This run uses the IHP SG13G2 PDK with a modified .lib file. The gates' delay, capacitance and power values were changed, so the results differ from those of the original IHP SG13G2. The other PDK files (.lef, .gds, wire RC) are unchanged.

[config.mk]
export PLATFORM = ihp-sg13g2
export DESIGN_NAME = lfsr_rng
export DESIGN_NICKNAME = d
export VERILOG_FILES = /design/src/rtl/lfsr_rng.sv
export SDC_FILE = /design/constraint.sdc
export NUM_CORES = 1
export LEC_CHECK = 0
export ABC_CLOCK_PERIOD_IN_PS = 800
export BUFFER_PORTS_ARGS = -buffer_cell sg13g2_buf_2
export CAP_MARGIN = 20
export CORE_ASPECT_RATIO = 1.25
export CORE_MARGIN = 20
export CORE_UTILIZATION = 40
export CTS_CLUSTER_DIAMETER = 30
export DETAILED_ROUTE_END_ITERATION = 8
export LIB_FILES = /design/modified/sg13g2_stdcell_typ_1p20V_25C.lib
export PLACE_DENSITY = 0.75
export SYNTH_ARGS = -nofsm -noshare
export SYNTH_HDL_FRONTEND = slang
export SYNTH_SLANG_ARGS = --single-unit
[constraint.sdc]
create_clock -name clk -period 0.8 [get_ports clk]
set_input_delay 0.16 -clock clk [delete_from_list [all_inputs] [get_ports clk]]
set_output_delay 0.16 -clock clk [all_outputs]
set_load 0.05 [all_outputs]
[src/rtl/lfsr_rng.sv]
// lfsr_rng: Fibonacci LFSR random source with free-running tick prescaler, seed load,
// lock-up recovery and a req/valid handshake. Define LFSR_RANGE_EN to reject values >= RANGE.
`timescale 1ns/1ps
module lfsr_rng #(
  parameter int                WIDTH = 16,
  parameter logic [WIDTH-1:0]  TAPS  = 16'hB400,
  parameter logic [WIDTH-1:0]  SEED  = 16'h0001,
  parameter int                DIV   = 1000,
  parameter int                OUT_W = 2,
  parameter int                RANGE = 3
) (
  input  logic             clk,
  input  logic             rst,
  input  logic             en,
  input  logic             seed_load,
  input  logic [WIDTH-1:0] seed_in,
  input  logic             req,
  output logic             busy,
  output logic             rnd_valid,
  output logic [OUT_W-1:0] rnd,
  output logic [WIDTH-1:0] state
);

  localparam int             CNT_W   = (DIV > 1) ? $clog2(DIV) : 1;
  localparam logic [CNT_W-1:0] CNT_MAX = CNT_W'(DIV - 1);
  localparam logic [OUT_W:0] RANGE_L = (OUT_W + 1)'(RANGE);

`ifdef LFSR_RANGE_EN
  localparam bit RANGE_EN = 1'b1;
`else
  localparam bit RANGE_EN = 1'b0;
`endif

  typedef enum logic {
    IDLE = 1'b0,
    WAIT = 1'b1
  } hsState_e;

  logic [CNT_W-1:0] prescaleCnt_q, prescaleCnt_d;
  logic [WIDTH-1:0] lfsrState_q, lfsrState_d;
  logic [WIDTH-1:0] lfsrStep;
  logic             tick;
  logic             step;
  logic             feedback;
  logic             rangeOk;
  hsState_e         hsState_q, hsState_d;
  logic [OUT_W-1:0] rnd_q, rnd_d;
  logic             rndValid_q, rndValid_d;

  // Prescaler runs regardless of en or seed_load so the step cadence never drifts.
  always_comb begin
    tick          = (prescaleCnt_q == CNT_MAX);
    prescaleCnt_d = tick ? '0 : prescaleCnt_q + 1'b1;
  end

  // An all-zero state would stick forever, so a step from zero restarts at SEED.
  always_comb begin
    feedback = ^(lfsrState_q & TAPS);
    step     = tick & en & ~seed_load;
    if (lfsrState_q == '0) begin
      lfsrStep = SEED;
    end else begin
      lfsrStep = {lfsrState_q[WIDTH-2:0], feedback};
    end

    lfsrState_d = lfsrState_q;
    if (seed_load) begin
      lfsrState_d = (seed_in == '0) ? SEED : seed_in;
    end else if (step) begin
      lfsrState_d = lfsrStep;
    end
  end

  always_comb begin
    rangeOk = 1'b1;
    if (RANGE_EN) begin
      rangeOk = ({1'b0, lfsrStep[OUT_W-1:0]} < RANGE_L);
    end
  end

  // Handshake: a request is only ever served by a step strictly after acceptance.
  always_comb begin
    hsState_d  = hsState_q;
    rnd_d      = rnd_q;
    rndValid_d = 1'b0;
    case (hsState_q)
      IDLE: begin
        if (req) begin
          hsState_d = WAIT;
        end
      end
      WAIT: begin
        if (step && rangeOk) begin
          rnd_d      = lfsrStep[OUT_W-1:0];
          rndValid_d = 1'b1;
          hsState_d  = IDLE;
        end
      end
      default: hsState_d = IDLE;
    endcase
  end

  always_ff @(posedge clk) begin
    if (!rst) begin
      prescaleCnt_q <= '0;
      lfsrState_q   <= SEED;
      hsState_q     <= IDLE;
      rnd_q         <= '0;
      rndValid_q    <= 1'b0;
    end else begin
      prescaleCnt_q <= prescaleCnt_d;
      lfsrState_q   <= lfsrState_d;
      hsState_q     <= hsState_d;
      rnd_q         <= rnd_d;
      rndValid_q    <= rndValid_d;
    end
  end

  assign busy      = (hsState_q == WAIT);
  assign rnd_valid = rndValid_q;
  assign rnd       = rnd_q;
  assign state     = lfsrState_q;

endmodule

[ihp-sg13g2_excerpts/config.mk]
# From ihp-sg13g2/config.mk (excerpt)
# A value set with ?= is a default, which the design's own settings replace.
export DONT_USE_CELLS += \
sg13g2_lgcp_1 \
sg13g2_sighold \
sg13g2_slgcp_1 \
sg13g2_dfrbp_2
export CORE_MARGIN ?= 17.5
export PLACE_DENSITY ?= 0.65
export MIN_ROUTING_LAYER    ?= Metal2
export MAX_ROUTING_LAYER    ?= Metal5
[ihp-sg13g2_excerpts/tech.lef]
# From ihp-sg13g2/lef/sg13g2_tech.lef (excerpt)
LAYER Metal2
  TYPE ROUTING ;
  DIRECTION VERTICAL ;
  PITCH 0.48 ;
  WIDTH 0.20 ;
END Metal2
LAYER Metal3
  TYPE ROUTING ;
  DIRECTION HORIZONTAL ;
  PITCH 0.42 ;
  WIDTH 0.20 ;
END Metal3
LAYER Metal4
  TYPE ROUTING ;
  DIRECTION VERTICAL ;
  PITCH 0.48 ;
  WIDTH 0.20 ;
END Metal4
LAYER Metal5
  TYPE ROUTING ;
  DIRECTION HORIZONTAL ;
  PITCH 0.42 ;
  WIDTH 0.20 ;
END Metal5
# From ihp-sg13g2/lef/sg13g2_stdcell.lef (excerpt)
SITE CoreSite
  CLASS CORE ;
  SIZE 0.48 BY 3.78 ;
END CoreSite
[ihp-sg13g2_excerpts/setRC.tcl]
# From ihp-sg13g2/setRC.tcl (excerpt)
# Resistance in kohm and capacitance in pF, per um of wire. Final timing uses extracted values instead.
set_layer_rc -layer Metal2 -resistance 2.53519E-03 -capacitance 1.69121E-04
set_layer_rc -layer Metal3 -resistance 1.54329E-03 -capacitance 1.82832E-04
set_layer_rc -layer Metal4 -resistance 6.31424E-04 -capacitance 1.66454E-04
set_layer_rc -layer Metal5 -resistance 6.84051E-04 -capacitance 8.57431E-05
set_wire_rc -signal -resistance 2.07259E-03 -capacitance 1.73072E-04
set_wire_rc -clock -resistance 2.48603E-03 -capacitance 1.44812E-04
[ihp-sg13g2_excerpts/modified/cells.lib]
/* Modified .lib (not the original IHP SG13G2 values) */
/* An excerpt, not the whole library; the values are the modified ones that the flow read. It holds,
   for a selection of cell families, the type with the most instances after synthesis of run 1. It
   also covers part of the worst setup path after layout of run 1. Delay tables are given for some
   arcs of that path, cut to the rows and columns near its slews and loads. Of an arc's conditions,
   only those that set its delay on the path are kept. Further tables are examples, with their first
   few index points only. Everything else is left out. */
/* /design/modified/sg13g2_stdcell_typ_1p20V_25C.lib (modified) */
library (sg13g2_stdcell_typ_1p20V_25C) {
  delay_model : table_lookup;
  capacitive_load_unit (1,pf);
  leakage_power_unit : "1pW";
  time_unit : "1ns";
  voltage_unit : "1V";
  input_threshold_pct_fall : 50;
  input_threshold_pct_rise : 50;
  nom_voltage : 1.2;
  output_threshold_pct_fall : 50;
  output_threshold_pct_rise : 50;
  slew_lower_threshold_pct_fall : 20;
  slew_lower_threshold_pct_rise : 20;
  slew_upper_threshold_pct_fall : 80;
  slew_upper_threshold_pct_rise : 80;
  power_lut_template (POWER_7x7ds1) {
    variable_1 : input_transition_time;
    variable_2 : total_output_net_capacitance;
  }
  lu_table_template (TIMING_DELAY_7x7ds1) {
    variable_1 : input_net_transition;
    variable_2 : total_output_net_capacitance;
  }
  power_lut_template (passive_POWER_7x1ds1) {
    variable_1 : input_transition_time;
  }
  cell (sg13g2_a21oi_1) {
    area : 9.072;
    cell_leakage_power : 44.646;
    pin (Y) {
      direction : "output";
      function : "!((A1*A2)+B1)";
      max_capacitance : 0.3;
      timing () {
        related_pin : "A1";
        timing_sense : negative_unate;
        timing_type : combinational;
        cell_rise (TIMING_DELAY_7x7ds1) {
          index_1 ("0.0186, 0.0966, 0.174");
          index_2 ("0.001, 0.0234");
          values ( \
            "0.0248624, 0.0947126", \
            "0.0385033, 0.111916", \
            "0.0459704, 0.12638" \
          );
        }
      }
      internal_power () {
        related_pin : "B1";
        rise_power (POWER_7x7ds1) {
          index_1 ("0.0186, 0.0966, 0.174");
          index_2 ("0.001, 0.0234");
          values ( \
            "0.00399065, 0.00478687", \
            "0.00388488, 0.00434402", \
            "0.00415891, 0.0042078" \
          );
        }
      }
    }
    pin (A1) {
      direction : "input";
      capacitance : 0.00210974;
    }
    pin (A2) {
      direction : "input";
      capacitance : 0.00213464;
    }
    pin (B1) {
      direction : "input";
      capacitance : 0.0020148;
    }
  }
  cell (sg13g2_and2_1) {
    area : 9.072;
    cell_leakage_power : 90.8226;
    pin (X) {
      direction : "output";
      function : "(A*B)";
      max_capacitance : 0.3;
      timing () {
        related_pin : "B";
        timing_sense : positive_unate;
        timing_type : combinational;
        cell_rise (TIMING_DELAY_7x7ds1) {
          index_1 ("0.0186, 0.0966");
          index_2 ("0.001, 0.0234");
          values ( \
            "0.0687385, 0.135516", \
            "0.0987285, 0.166272" \
          );
        }
      }
    }
    pin (A) {
      direction : "input";
      capacitance : 0.00251713;
    }
    pin (B) {
      direction : "input";
      capacitance : 0.00251076;
    }
  }
  cell (sg13g2_buf_1) {
    area : 7.2576;
    cell_leakage_power : 69.4997;
    pin (X) {
      direction : "output";
      function : "A";
      max_capacitance : 0.3;
      timing () {
        related_pin : "A";
        timing_sense : positive_unate;
        timing_type : combinational;
        cell_rise (TIMING_DELAY_7x7ds1) {
          index_1 ("0.0186, 0.0966, 0.174");
          index_2 ("0.001, 0.0234");
          values ( \
            "0.0357846, 0.0830268", \
            "0.0597415, 0.107444", \
            "0.0747274, 0.122961" \
          );
        }
      }
    }
    pin (A) {
      direction : "input";
      capacitance : 0.00237656;
    }
  }
  cell (sg13g2_dfrbpq_1) {
    area : 48.9888;
    cell_leakage_power : 367.572;
    pin (Q) {
      direction : "output";
      function : "IQ";
      max_capacitance : 0.3;
    }
    pin (CLK) {
      direction : "input";
      capacitance : 0.00252041;
      internal_power () {
        rise_power (passive_POWER_7x1ds1) {
          index_1 ("0.0186, 0.0966, 0.174");
          values ( \
            "0.0196633, 0.0189757, 0.0190227" \
          );
        }
      }
    }
    pin (D) {
      direction : "input";
      capacitance : 0.00129185;
    }
    pin (RESET_B) {
      direction : "input";
      capacitance : 0.00462886;
    }
    ff (IQ,IQN) {
      clear : "RESET_B'";
      clocked_on : "CLK";
      next_state : "D";
    }
  }
  cell (sg13g2_dfrbpq_2) {
    area : 50.8032;
    pin (Q) {
      direction : "output";
      function : "IQ";
      max_capacitance : 0.6;
      timing () {
        related_pin : "CLK";
        timing_sense : non_unate;
        timing_type : rising_edge;
        cell_rise (TIMING_DELAY_7x7ds1) {
          index_1 ("0.0186, 0.0966, 0.174");
          index_2 ("0.001, 0.0468");
          values ( \
            "0.0921134, 0.131585", \
            "0.112765, 0.152232", \
            "0.126893, 0.166351" \
          );
        }
      }
    }
    pin (CLK) {
      direction : "input";
      capacitance : 0.00252894;
    }
    pin (D) {
      direction : "input";
      capacitance : 0.00129518;
    }
    pin (RESET_B) {
      direction : "input";
      capacitance : 0.00466896;
    }
    ff (IQ,IQN) {
      clear : "RESET_B'";
      clocked_on : "CLK";
      next_state : "D";
    }
  }
  cell (sg13g2_inv_1) {
    area : 5.4432;
    cell_leakage_power : 43.4722;
    pin (Y) {
      direction : "output";
      function : "!(A)";
      max_capacitance : 0.3;
      timing () {
        related_pin : "A";
        timing_sense : negative_unate;
        timing_type : combinational;
        cell_rise (TIMING_DELAY_7x7ds1) {
          index_1 ("0.0186, 0.0966, 0.174");
          index_2 ("0.001, 0.0234");
          values ( \
            "0.0185082, 0.0764072", \
            "0.0358501, 0.114641", \
            "0.0445134, 0.144927" \
          );
        }
      }
    }
    pin (A) {
      direction : "input";
      capacitance : 0.00240866;
    }
  }
  cell (sg13g2_mux2_1) {
    area : 18.144;
    cell_leakage_power : 128.096;
    pin (X) {
      direction : "output";
      function : "(!S*A0)+(S*A1)";
      max_capacitance : 0.3;
      timing () {
        related_pin : "S";
        timing_sense : negative_unate;
        timing_type : combinational;
        when : "(A0 * !A1)";
        cell_rise (TIMING_DELAY_7x7ds1) {
          index_1 ("0.0966, 0.174, 0.3294");
          index_2 ("0.001, 0.0234");
          values ( \
            "0.102715, 0.150564", \
            "0.117005, 0.164836", \
            "0.137288, 0.185163" \
          );
        }
      }
    }
    pin (A0) {
      direction : "input";
      capacitance : 0.00255811;
    }
    pin (A1) {
      direction : "input";
      capacitance : 0.00265384;
    }
    pin (S) {
      direction : "input";
      capacitance : 0.00464629;
    }
  }
  cell (sg13g2_nand3_1) {
    area : 9.072;
    cell_leakage_power : 46.2079;
    pin (Y) {
      direction : "output";
      function : "!(A*B*C)";
      max_capacitance : 0.3;
    }
    pin (A) {
      direction : "input";
      capacitance : 0.00270698;
    }
    pin (B) {
      direction : "input";
      capacitance : 0.00282892;
    }
    pin (C) {
      direction : "input";
      capacitance : 0.00280042;
    }
  }
  cell (sg13g2_nand4_1) {
    area : 10.8864;
    pin (Y) {
      direction : "output";
      function : "!(A*B*C*D)";
      max_capacitance : 0.3;
      timing () {
        related_pin : "C";
        timing_sense : negative_unate;
        timing_type : combinational;
        cell_fall (TIMING_DELAY_7x7ds1) {
          index_1 ("0.0186, 0.0966, 0.174");
          index_2 ("0.001, 0.0234");
          values ( \
            "0.0649356, 0.210833", \
            "0.0859688, 0.235424", \
            "0.100666, 0.256799" \
          );
        }
      }
    }
    pin (A) {
      direction : "input";
      capacitance : 0.00269877;
    }
    pin (B) {
      direction : "input";
      capacitance : 0.00282972;
    }
    pin (C) {
      direction : "input";
      capacitance : 0.00284733;
    }
    pin (D) {
      direction : "input";
      capacitance : 0.00281938;
    }
  }
  cell (sg13g2_nor2b_1) {
    area : 9.072;
    cell_leakage_power : 63.8264;
    pin (Y) {
      direction : "output";
      function : "!(A+!B_N)";
      max_capacitance : 0.3;
    }
    pin (A) {
      direction : "input";
      capacitance : 0.00304042;
    }
    pin (B_N) {
      direction : "input";
      capacitance : 0.00235657;
    }
  }
  cell (sg13g2_nor4_2) {
    area : 21.7728;
    pin (Y) {
      direction : "output";
      function : "!(A+B+C+D)";
      max_capacitance : 0.6;
      timing () {
        related_pin : "D";
        timing_sense : negative_unate;
        timing_type : combinational;
        cell_rise (TIMING_DELAY_7x7ds1) {
          index_1 ("0.0186, 0.0966, 0.174");
          index_2 ("0.001, 0.0468, 0.078");
          values ( \
            "0.0603979, 0.329717, 0.508886", \
            "0.0839411, 0.354565, 0.534427", \
            "0.101278, 0.381051, 0.560739" \
          );
        }
      }
    }
    pin (A) {
      direction : "input";
      capacitance : 0.00598924;
    }
    pin (B) {
      direction : "input";
      capacitance : 0.00594585;
    }
    pin (C) {
      direction : "input";
      capacitance : 0.00589894;
    }
    pin (D) {
      direction : "input";
      capacitance : 0.00575533;
    }
  }
  cell (sg13g2_o21ai_1) {
    area : 9.072;
    cell_leakage_power : 49.3896;
    pin (Y) {
      direction : "output";
      function : "!((A1+A2)*B1)";
      max_capacitance : 0.3;
      timing () {
        related_pin : "A1";
        timing_sense : negative_unate;
        timing_type : combinational;
        cell_rise (TIMING_DELAY_7x7ds1) {
          index_1 ("0.0186, 0.0966, 0.174");
          index_2 ("0.001, 0.0234, 0.039");
          values ( \
            "0.0447838, 0.14983, 0.221759", \
            "0.0638834, 0.171541, 0.24366", \
            "0.0763023, 0.190123, 0.262505" \
          );
        }
      }
      internal_power () {
        related_pin : "B1";
        rise_power (POWER_7x7ds1) {
          index_1 ("0.0186, 0.0966");
          index_2 ("0.001, 0.0234, 0.039");
          values ( \
            "0.00269278, 0.00350936, 0.00349724", \
            "0.00244892, 0.00313407, 0.00319603" \
          );
        }
      }
    }
    pin (A1) {
      direction : "input";
      capacitance : 0.0023938;
    }
    pin (A2) {
      direction : "input";
      capacitance : 0.00237183;
    }
    pin (B1) {
      direction : "input";
      capacitance : 0.00227884;
    }
  }
  cell (sg13g2_or2_1) {
    area : 9.072;
    cell_leakage_power : 57.4475;
    pin (X) {
      direction : "output";
      function : "(A+B)";
      max_capacitance : 0.3;
      timing () {
        related_pin : "A";
        timing_sense : positive_unate;
        timing_type : combinational;
        cell_rise (TIMING_DELAY_7x7ds1) {
          index_1 ("0.0186, 0.0966, 0.174");
          index_2 ("0.001, 0.0234, 0.039");
          values ( \
            "0.0332564, 0.0721812, 0.0978067", \
            "0.0551829, 0.0944165, 0.120073", \
            "0.0693232, 0.10907, 0.134702" \
          );
        }
      }
    }
    pin (A) {
      direction : "input";
      capacitance : 0.00212313;
    }
    pin (B) {
      direction : "input";
      capacitance : 0.00197552;
    }
  }
  cell (sg13g2_tiehi) {
    area : 7.2576;
    cell_leakage_power : 25.5491;
    pin (L_HI) {
      direction : "output";
      function : "1";
    }
  }
  cell (sg13g2_xnor2_1) {
    area : 14.5152;
    cell_leakage_power : 151.918;
    pin (Y) {
      direction : "output";
      function : "!(A^B)";
      max_capacitance : 0.3;
      timing () {
        related_pin : "A";
        timing_sense : non_unate;
        timing_type : combinational;
        cell_rise (TIMING_DELAY_7x7ds1) {
          index_1 ("0.0186, 0.0966, 0.174");
          index_2 ("0.001, 0.0234");
          values ( \
            "0.0310058, 0.106257", \
            "0.0467045, 0.124592", \
            "0.0564569, 0.140429" \
          );
        }
      }
    }
    pin (A) {
      direction : "input";
      capacitance : 0.00404769;
    }
    pin (B) {
      direction : "input";
      capacitance : 0.00366358;
    }
  }
}
The following results are with the modified .lib, not the original.
## Word-level counts from Yosys, hierarchy flattened

Cells that the tools add are included.
W data, S select, Z words.

| storage, ports and cells | value |
|---|---|
| output and inout port bits | 20 |
| register bits | 30 |

| cells by class | value |
|---|---|
| reductions and logical operators | 7 |
| muxes and demuxes | 8 |
| bitwise gates (word level) | 5 |
| add/subtract/negate cells | 1 |
| equality and inequality tests | 1 |

Operators with widths:

| operator | number |
|---|---|
| $mux W16 | 4 |
| $logic_not A16 Y1 | 2 |
| $reduce_xor A16 Y1 | 1 |
| $add A10 B1 Y10 const B | 1 |
| $eq A10 B10 Y1 const B | 1 |
| $reduce_and A2 Y1 | 2 |
| $mux W1 | 3 |
| $not A1 Y1 | 3 |
| $and A1 B1 Y1 | 2 |
| $pmux W1 S2 | 1 |
| $reduce_bool A2 Y1 | 1 |
| $reduce_or A2 Y1 | 1 |

## Logic depth before layout (Yosys ltp)

Gate-level depths: netlist of run 1.

| depth | value |
|---|---|
| word-level depth | 5 |
| gate-level depth with buffers | 6 |
| mapped depth without buffers | 5 |

## Worst setup path after synthesis of run 1

OpenSTA, ideal clock, no wires.

| timing | value |
|---|---|
| path type | register -> register |
| from | register prescaleCnt_q[5] |
| to | register rnd_q[0] (netlist: rnd[0]) |
| slack | -0.028 ns |
| stages on the path, launching flop included | 6 |
| required time | 0.736 ns |
| period minus slack after synthesis | 0.828 ns |
| data arrival time | 0.764 ns |
| path through | dfrbpq_1 nand4_1 nor4_2 nand3_1 mux2_1 and2_1 |

| on the way | value |
|---|---|
| cells in the longest elaborated chain, start to end | 4 |

RTL lines:

| element | line | RTL |
|---|---|---|
| start, declared | 39 | `logic [CNT_W-1:0] prescaleCnt_q, prescaleCnt_d;` |
| start signal, assigned | 111 | `prescaleCnt_q <= prescaleCnt_d;` |
| $eq A10 B10 Y1 | 52 | `tick = (prescaleCnt_q == CNT_MAX);` |
| $and A1 B1 Y1 (2 in series) | 59 | `step = tick & en & ~seed_load;` |
| $reduce_and A2 Y1 (no line) | - |  |
| end signal, assigned | 114 | `rnd_q <= rnd_d;` |
| end, declared | 47 | `logic [OUT_W-1:0] rnd_q, rnd_d;` |

Every way passes these cells.
A chain may end at the register's enable or synchronous reset.

## Final worst setup path of run 1

| timing | value |
|---|---|
| from | register prescaleCnt_q[7] |
| to | register rnd_q[0] (netlist: rnd[0]) |

Same word-level chain as after synthesis.

## Cells and area after synthesis of run 1, for the excerpt's cell types

Instances and area:

| cell type | number | area of all instances (µm²) |
|---|---|---|
| dfrbpq_1 | 30 | 1,469.7 |
| a21oi_1 | 28 | 254.0 |
| o21ai_1 | 17 | 154.2 |
| nor2b_1 | 16 | 145.2 |
| buf_1 | 8 | 58.1 |
| xnor2_1 | 7 | 101.6 |
| and2_1 | 5 | 45.4 |
| nand3_1 | 5 | 45.4 |
| mux2_1 | 3 | 54.4 |
| nand4_1 | 3 | 32.7 |
| inv_1 | 3 | 16.3 |
| or2_1 | 2 | 18.1 |
| nor4_2 | 1 | 21.8 |
| tiehi | 1 | 7.3 |
| other types (9) | 35 | 359.3 |
| total | 164 | 2,783.3 |

## Slew, load and delay along the final worst setup path of run 1

Extracted parasitics: loads include the wires, and delays are computed at the effective capacitance, not at the whole load.

| start of the path | value |
|---|---|
| path type | register -> register |
| launch clock arrival | 0.1460 ns |

Arc by arc:

| cell type | arc | edges | wire delay to the input (ns) | slew at the input (ns) | fanout | output load (pF) | cell delay (ns) | output arrival (ns) |
|---|---|---|---|---|---|---|---|---|
| dfrbpq_2 | CLK -> Q | rise -> rise | 0.0000 | 0.0232 | 3 | 0.0119 | 0.1027 | 0.2488 |
| nand4_1 | C -> Y | rise -> fall | 0.0001 | 0.0209 | 2 | 0.0117 | 0.1350 | 0.3839 |
| nor4_2 | D -> Y | fall -> rise | 0.0001 | 0.1287 | 2 | 0.0099 | 0.1442 | 0.5282 |
| nand3_1 | B -> Y | rise -> fall | 0.0001 | 0.1458 | 3 | 0.0142 | 0.1479 | 0.6762 |
| mux2_1 | S -> X | fall -> rise | 0.0001 | 0.1202 | 1 | 0.0032 | 0.1118 | 0.7881 |
| and2_1 | B -> X | rise -> rise | 0.0000 | 0.0224 | 1 | 0.0020 | 0.0732 | 0.8614 |

| at the end point | value |
|---|---|
| data arrival time | 0.8614 ns |
| required time | 0.8856 ns |
| slack | 0.0242 ns |

The following results are with the modified .lib, not the original.
==> reports/qor.csv, run 1 <==
metric;value;unit
dr.pass1.iters;4;
drv_fanout;0;
fin_nets;282;
status;completed;
grt_use_total;0.0523;
slowest_stage;nand3_1;
slew_headroom;0.924;
initial_core_util;0.430;
ys_types;23;
drc;0;
design.core.area;6470;sq um
n_antenna_cell;0;
n_tap_cell;0;
cp.required;0.89;ns
routedWlPerCell;21.0;um
hp-class;in -> reg;
dpl.hpwl;4380;um
slowest_delay;0.15;ns
clockRootBuffer;buf_4;
endpoint_kind;flop;
chipWidth;115;um
boundaryPins;41;
antenna_found_initial;0;
power.density;1360;nW/um^2
dp.cells;246;
synthCells;164;
tightest_slew;0.190;ns
finalHoldViolations;0;
final_cells;266;
clk-insertion-delay-late;0.15;ns
syn_area_per_cell;17.0;sq um
vdd_drop_max;8750;uV
wirelength;5600;um
period_share;0.970;
grt.overflow.total;0;
grt_max_degree;9;
cp_data_arrival_time;0.86;ns
yosysWarnings;1;
drtAntennaViolNets;0;
fmax;1290;MHz
syn_area;2780;sq um
htree_levels;3;
grt_first_pass_wirelength;8500;um
critical_path.top_delay_family;simple AND/OR/NAND/NOR gates;
critPathBufInv;0;
crit_fanout;3;
leakage;89.2;nW
min_period;0.776;ns
clock-sinks;30;
numCtsBuffers;9;
drv_slew;0;
clock_path_buffers;2;
drive_above_1_share;0.289;
maxCapViolCount;0;
grt_pass1_vias;1422;
rows;23;
rsz0062_at_grt;true;
viasPerCell;5.13;
clk_pin_slew_worst_paths;0.03;ns
crit_path_start_kind;flop;
dieArea;15300;sq um
setup_viol;0;
port_buffers;40;
dieHeight;133;um
gp_congestion;0.486;
cts_tree;done;
cts_hold_buf;0;
ys_seq_elements;30;
fin_tns_setup;0;ns
crit_chain;nand4_1 -> nor4_2 -> nand3_1 -> mux2_1 -> and2_1;
yosysSeqAreaShare;0.528;
syn_to_final_growth;39.3;%
clock-skew-final;0.00569;ns
drt-initial-drc-count;79;
vias;1365;
critical_path_class;reg -> reg;
[power breakdown]
group / switching [mW] / internal (mW)
logic: 0.212 / 0.190
clock network: 0.357 / 0.710
registers: 0.0422 / 3.75
total: 0.611 / 4.65
[worst reg2reg max path, stage delays in order, from the launching register on]
cell	delay, ns
dfrbpq_2	0.10
nand4_1	0.14
nor4_2	0.14
nand3_1	0.15
mux2_1	0.11
and2_1	0.07
[layout by cell type (no fill, tap or decap)]
master,synthesis,final
inv_1,3,3
buf_16,0,2
nand4_1,3,3
nor2b_2,0,7
mux2_1,3,3
nor2_1,8,8
o21ai_1,17,17
xnor2_1,7,7
tiehi,1,30
nand2b_1,2,2
a21oi_2,0,7
nor4_2,1,1
dfrbpq_1,30,26
nor4_1,9,9
nand2_1,4,4
a21oi_1,28,21
and3_1,1,1
dfrbpq_2,0,4
and4_1,3,3
buf_4,0,9
buf_2,1,43
xor2_1,5,5
and2_1,5,5
nor2b_1,16,9
nor3_1,2,2
buf_8,0,4
or2_1,2,2
buf_1,8,24
nand3_1,5,5
[registers in the layout, summed over array words and instances (netlist names)]
signal and count:
state 16, prescaleCnt_q 10, rnd 2, busy 1
rnd_valid 1
[cell usage after synthesis (all sizes together)]
| cell type | count | share of area |
|---|---|---|
| a21oi | 28 | 0.091 |
| and2 | 5 | 0.016 |
| and3 | 1 | 0.0046 |
| and4 | 3 | 0.016 |
| buf | 9 | 0.024 |
| dfrbpq | 30 | 0.53 |
| inv | 3 | 0.0059 |
| mux2 | 3 | 0.020 |
| nand2 | 4 | 0.010 |
| nand2b | 2 | 0.0065 |
| nand3 | 5 | 0.016 |
| nand4 | 3 | 0.012 |
| nor2 | 8 | 0.021 |
| nor2b | 16 | 0.052 |
| nor3 | 2 | 0.0065 |
| nor4 | 10 | 0.043 |
| o21ai | 17 | 0.055 |
| or2 | 2 | 0.0065 |
| tiehi | 1 | 0.0026 |
| xnor2 | 7 | 0.037 |
| xor2 | 5 | 0.026 |
[through the flow]
| step | cell area (sq um) | util | hold slack [ns] | power (mW) | worst slack [ns] |
|---|---|---|---|---|---|
| 4_1_cts | 3720 | 0.576 | 0.118 | 5.26 | -0.00822 |
| 3_5_place_dp | 3500 | 0.541 | 0.178 | 4.20 | -0.0439 |
| 2_1_floorplan | 3000 | - | 0.152 | 4.05 | -0.0247 |
| 6_report | 3880 | 0.599 | 0.126 | 5.26 | 0.0242 |
| 5_1_grt | 3880 | 0.599 | 0.115 | 5.39 | -0.0366 |
| 3_3_place_gp | 3500 | 0.541 | 0.171 | 4.19 | -0.0267 |
[worst paths after layout]
kind	cells after the start	slack (ns)	from	endpoint
hold reg to reg	2	0.18	state[7]	state[8]
setup reg to reg	5	0.02	prescaleCnt_q[7]	rnd[0]
hold / removal	3	0.13	seed_in[9]	state[9]
setup / recovery	5	0.02	prescaleCnt_q[7]	rnd[0]
[layer usage]
layer / GRT usage / wire, um / up-vias
Metal1: - / - / 773
Metal2: 0.139 / 3300 / 570
Metal3: 0.0768 / 2210 / 22
Metal4: 0 / 91 / 0
Metal5: 0 / 0 / -
[kinds of logic (layout without fill, tap and decap cells)]
family / after synthesis / after routing / share of synthesized area
mux: 3 / 3 / 0.0196
other cells: 1 / 30 / 0.00261
xor+xnor: 12 / 12 / 0.0626
simple gates: 61 / 61 / 0.211
flops: 30 / 30 / 0.528
buf+inv: 12 / 85 / 0.0300
compound gates: 45 / 45 / 0.147
[layout make-up]
class                      count  area (sq um)
multi-input combinational    121          1290
timing repair buffer          66           695
fill                         368          2590
sequential                    30          1480
clock buffer                  16           185
tie                           30           218
inverter                       3          16.3
[repair_timing]
item / in CTS / in global routing
endpoints found under the setup margin: 2 / 18
setup buffers: 4 / 1
pin swaps: 3 / 3
resized for setup: 5 / 21
Power figures use the tool's default switching activity.
==> inputs of run 2 (changes only) <==
Settings changed: ABC_CLOCK_PERIOD_IN_PS 800 to 1000, PLACE_DENSITY 0.75 to 0.72.
Clock period 0.8 ns to 1 ns, I/O delays scaled along.
The following results are with the modified .lib, not the original.
==> reports/qor.csv, run 2 (same netlist as run 1, synthesis figures left out) <==
metric;value;unit;change
drv_slew;0;;unchanged
crit_chain;nand4_1 -> buf_2 -> nor4_2 -> buf_2 -> buf_1 -> buf_1 -> nor2b_1 -> a21oi_1 -> a21oi_1;;
drive_above_1_share;0.214;;-0.0752
critical_path_class;reg -> reg;;
largest_reg_flops;16;;unchanged
dr_wl_metal4;130;um;+43%
slowest_delay;0.16;ns;about the same
viasPerCell;5.21;;+1.5%
syn_to_final_growth;28.1;%;
status;completed;;
final_common_cell;buf_2;;
clk-insertion-delay-late;0.15;ns;about the same
route.metal3.wl;2140;um;-3.0%
grt_max_degree;9;;unchanged
numCtsBuffers;9;;unchanged
port_buffers;40;;unchanged
grt_pass1_vias;1373;;-3.4%
rr_startpoint;prescaleCnt_q[7];;
fillerInstances;398;;+8.2%
slew_headroom;0.930;;+0.00611
drt-initial-drc-count;56;;-29%
fin_nets;273;;-3.2%
fmax;1120;MHz;-13%
chipWidth;115;um;unchanged
min_delay_worst_endpoint;state[2];;
dieArea;15300;sq um;unchanged
dpl.hpwl;4460;um;+1.8%
routedWlPerCell;22.0;um;+4.7%
rsz0062_at_grt;false;;
cts_tree;done;;
dieHeight;133;um;unchanged
drtAntennaViolNets;0;;unchanged
boundaryPins;41;;unchanged
cp.required;1.09;ns;+0.20 ns
clock-skew-final;0.00339;ns;-0.00230 ns
hp-class;in -> reg;;
cts_hold_buf;0;;unchanged
vdd_drop_max;11900;uV;+36%
crit-reg2reg-capture;state[14];;
n_tap_cell;0;;unchanged
n_antenna_cell;0;;unchanged
slowest_stage;nor4_2;;
crit_path_start_kind;flop;;
min_period;0.896;ns;+0.121 ns
reg2regPathDepth;9;;+4
clock-sinks;30;;unchanged
layout_common_cells;buf_2, dfrbpq_1, tiehi, a21oi_1, o21ai_1;;
htree_levels;3;;unchanged
rows;23;;unchanged
leakage;91.7;nW;+2.8%
initial_core_util;0.430;;unchanged
tightest_slew;0.174;ns;-0.0153 ns
gp_congestion;0.491;;+1.1%
clock_path_buffers;2;;unchanged
critical_path.top_delay_family;buffers and inverters;;
grt_first_pass_wirelength;8730;um;+2.8%
finalHoldViolations;0;;unchanged
maxCapViolCount;0;;unchanged
dr.pass1.iters;4;;unchanged
grt_use_total;0.0554;;+0.00300
crit_fanout;8;;+5
cp_data_arrival_time;0.98;ns;+0.12 ns
wirelength;5550;um;-0.80%
fin_tns_setup;0;ns;unchanged
p_total;4.10;mW;-22%
endpoint_kind;flop;;
setup_viol;0;;unchanged
grt.overflow.total;0;;unchanged
clockRootBuffer;buf_4;;
critPathBufInv;4;;+4
clk_pin_slew_worst_paths;0.03;ns;about the same
design.core.area;6470;sq um;unchanged
hold_path_depth;3;;unchanged
reg2reg_setup_slack;0.10;ns;+0.08 ns
hold_path_startpoint;seed_in[2];;
period_share;0.896;;-0.0733
metal2Wirelength;3280;um;-0.52%
antenna_found_initial;0;;unchanged
power.density;1150;nW/um^2;-15%
vias;1312;;-3.9%
drc;0;;unchanged
drv_fanout;0;;unchanged
## run 2: cell types whose count changed in the layout (fill, tap and decap cells not counted), sizes merged
cell and change:
buf -14
## run 2: how the worst max path moves through the flow
stage | startpoint | to | slack, ns | depth (start not counted)
6_report | prescaleCnt_q[7] | state[14] | 0.10 | 9
5_1_grt | prescaleCnt_q[7] | state[14] | 0.009 | 9
4_1_cts | prescaleCnt_q[5] | state[14] | 0.10 | 8
3_5_place_dp | en | state[14] | 0.04 | 9
3_3_place_gp | en | state[11] | 0.09 | 9
2_1_floorplan | en | rnd[0] | 0.16 | 5
## run 2: what timing repair did
item,4_1_cts,5_1_grt
resized for setup,0,1
setup buffers,0,1
setup endpoints to repair,0,1
## run 2: routing by layer
| metal | track usage | part of all wire | vias up |
|---|---|---|---|
| Metal5 | 0 | 0 | - |
| Metal2 | 0.156 | 0.59 | 543 |
| Metal4 | 0 | 0.023 | 0 |
| Metal1 | - | - | 747 |
| Metal3 | 0.0739 | 0.39 | 22 |
## run 2: final cells by class
class / instances / area, sq um / share of cell area
multi-input combinational: 121 / 1220 / 0.343
timing repair buffer: 57 / 490 / 0.137
clock buffer: 11 / 149 / 0.0417
tie: 30 / 218 / 0.0611
inverter: 3 / 16.3 / 0.00458
sequential: 30 / 1470 / 0.412
## run 2: metrics by stage
step / worst slack (ns) / area, sq um / utilization / std cells / hold WS [ns]
floorplan: 0.159 / 2990 / - / 193 / 0.152
global placement: 0.0904 / 3410 / 0.527 / 240 / 0.165
detailed placement: 0.0355 / 3410 / 0.527 / 240 / 0.171
CTS: 0.101 / 3550 / 0.550 / 251 / 0.154
global route: 0.00935 / 3570 / 0.551 / 252 / 0.151
finish: 0.104 / 3570 / 0.551 / 252 / 0.166
## run 2: where the power goes
group | switching (mW) | internal [mW]
registers | 0.0353 | 3.00
clock network | 0.276 | 0.492
logic | 0.162 | 0.140
## run 2: tightest hold or removal path: cells and delay by family
kind	cells	cell delay (ns)
buffers and inverters	1	0.04
AO/OA/AOI/OAI	2	0.06
==> inputs of run 3 (changes only) <==
Settings changed: MAX_ROUTING_LAYER set to Metal4.
The following results are with the modified .lib, not the original.
==> reports/qor.csv, run 3 (same netlist as run 1, synthesis figures left out) <==
metric;value;unit;change
vias;1313;;+0.076%
dr.pass1.iters;4;;unchanged
grt_max_degree;9;;unchanged
grt_pass1_vias;1398;;+1.8%
layout_common_cells;buf_2, dfrbpq_1, tiehi, a21oi_1, o21ai_1;;
period_share;0.898;;+0.00178
finalHoldViolations;0;;unchanged
clockRootBuffer;buf_4;;
status;completed;;
design.core.area;6470;sq um;unchanged
drtAntennaViolNets;0;;unchanged
dieArea;15300;sq um;unchanged
critical_path_class;reg -> reg;;
endpoint_kind;flop;;
clk_pin_slew_worst_paths;0.03;ns;about the same
crit_chain;nand4_1 -> buf_2 -> nor4_2 -> buf_2 -> buf_1 -> buf_1 -> nor2b_1 -> a21oi_1 -> a21oi_1;;
slowest_delay;0.15;ns;about the same
drive_above_1_share;0.214;;unchanged
leakage;91.7;nW;unchanged
final_cells;252;;unchanged
crit_path_start_kind;flop;;
drc;0;;unchanged
setup_viol;0;;unchanged
hp-class;in -> reg;;
crit_fanout;8;;unchanged
chipWidth;115;um;unchanged
slowest_stage;nor4_2;;
critPathBufInv;4;;unchanged
initial_core_util;0.430;;unchanged
largest_reg_flops;16;;unchanged
port_buffers;40;;unchanged
grt_use_total;0.0764;;+0.0210
cts_hold_buf;0;;unchanged
critical_path.top_delay_family;buffers and inverters;;
drv_slew;0;;unchanged
fin_ws;0.102;ns;-0.00178 ns
dpl.hpwl;4460;um;unchanged
fin_nets;273;;unchanged
syn_to_final_growth;28.1;%;unchanged
antenna_found_initial;0;;unchanged
wirelength;5560;um;+0.13%
dieHeight;133;um;unchanged
vdd_drop_max;11900;uV;about the same
route.metal3.wl;2160;um;+0.65%
cp_data_arrival_time;0.99;ns;about the same
clk-insertion-delay-late;0.15;ns;about the same
metal2Wirelength;3300;um;+0.49%
drt-initial-drc-count;43;;-23%
hold_ws;0.166;ns;-0.000164 ns
grt.overflow.total;0;;unchanged
cp.required;1.09;ns;about the same
final_common_cell;buf_2;;
place_ws;0.0355;ns;unchanged
rows;23;;unchanged
rsz0062_at_grt;false;;
fin_tns_setup;0;ns;unchanged
min_period;0.898;ns;+0.00178 ns
viasPerCell;5.21;;about the same
cts_tree;done;;
fmax;1110;MHz;-0.20%
htree_levels;3;;unchanged
numCtsBuffers;9;;unchanged
dp.cells;240;;unchanged
n_antenna_cell;0;;unchanged
n_tap_cell;0;;unchanged
boundaryPins;41;;unchanged
power.density;1150;nW/um^2;+0.10%
dr_wl_metal4;106;um;-18%
maxCapViolCount;0;;unchanged
slew_headroom;0.932;;+0.00129
clock_path_buffers;2;;unchanged
tightest_slew;0.171;ns;-0.00323 ns
routedWlPerCell;22.1;um;+0.13%
clock-sinks;30;;unchanged
gp_congestion;0.606;;+23%
routed.top_layer;Metal4;;
grt_first_pass_wirelength;8730;um;unchanged
drv_fanout;0;;unchanged
clock-skew-final;0.00320;ns;-0.000188 ns
[run 3: what timing repair did]
item	4_1_cts	5_1_grt
gates resized for setup	0	1
setup buffers	0	1
setup endpoints to repair	0	1
[run 3: final timing paths]
kind / cells after the start / startpoint / end / slack [ns]
worst min register to register: 1 / prescaleCnt_q[0] / prescaleCnt_q[0] / 0.17
worst min-delay path: 3 / seed_in[10] / state[10] / 0.17
worst max register to register: 9 / prescaleCnt_q[6] / state[14] / 0.10
worst max-delay path: 9 / prescaleCnt_q[6] / state[14] / 0.10
[run 3: metal layers]
metal	track usage	up-vias
Metal5	-	-
Metal4	0	0
Metal3	0.0749	28
Metal2	0.155	539
Metal1	-	746
[run 3: tightest hold or removal path, stage by stage]
cell and delay [ns]:
buf_2 0.04, o21ai_1 0.05, a21oi_1 0.01
[run 3: final cells by class]
class                   instances  area, sq um
repair buffers                 57          490
tie cells                      30          218
flip-flops and latches         30         1470
multi-input cells             121         1220
fillers                       398         2900
inverters                       3         16.3
clock buffers                  11          149
[run 3: through the flow]
stage	util	power, mW	area, sq um
after floorplan	-	3.24	2990
after global placement	0.527	3.35	3410
after detailed placement	0.527	3.36	3410
after CTS	0.550	4.13	3550
after global routing	0.551	4.21	3570
final	0.551	4.11	3570
[run 3: power breakdown]
group          switching, mW  total [mW]  internal (mW)
logic                  0.162       0.302          0.140
registers             0.0356        3.03           3.00
clock network          0.279       0.771          0.492
total                  0.478        4.11           3.63
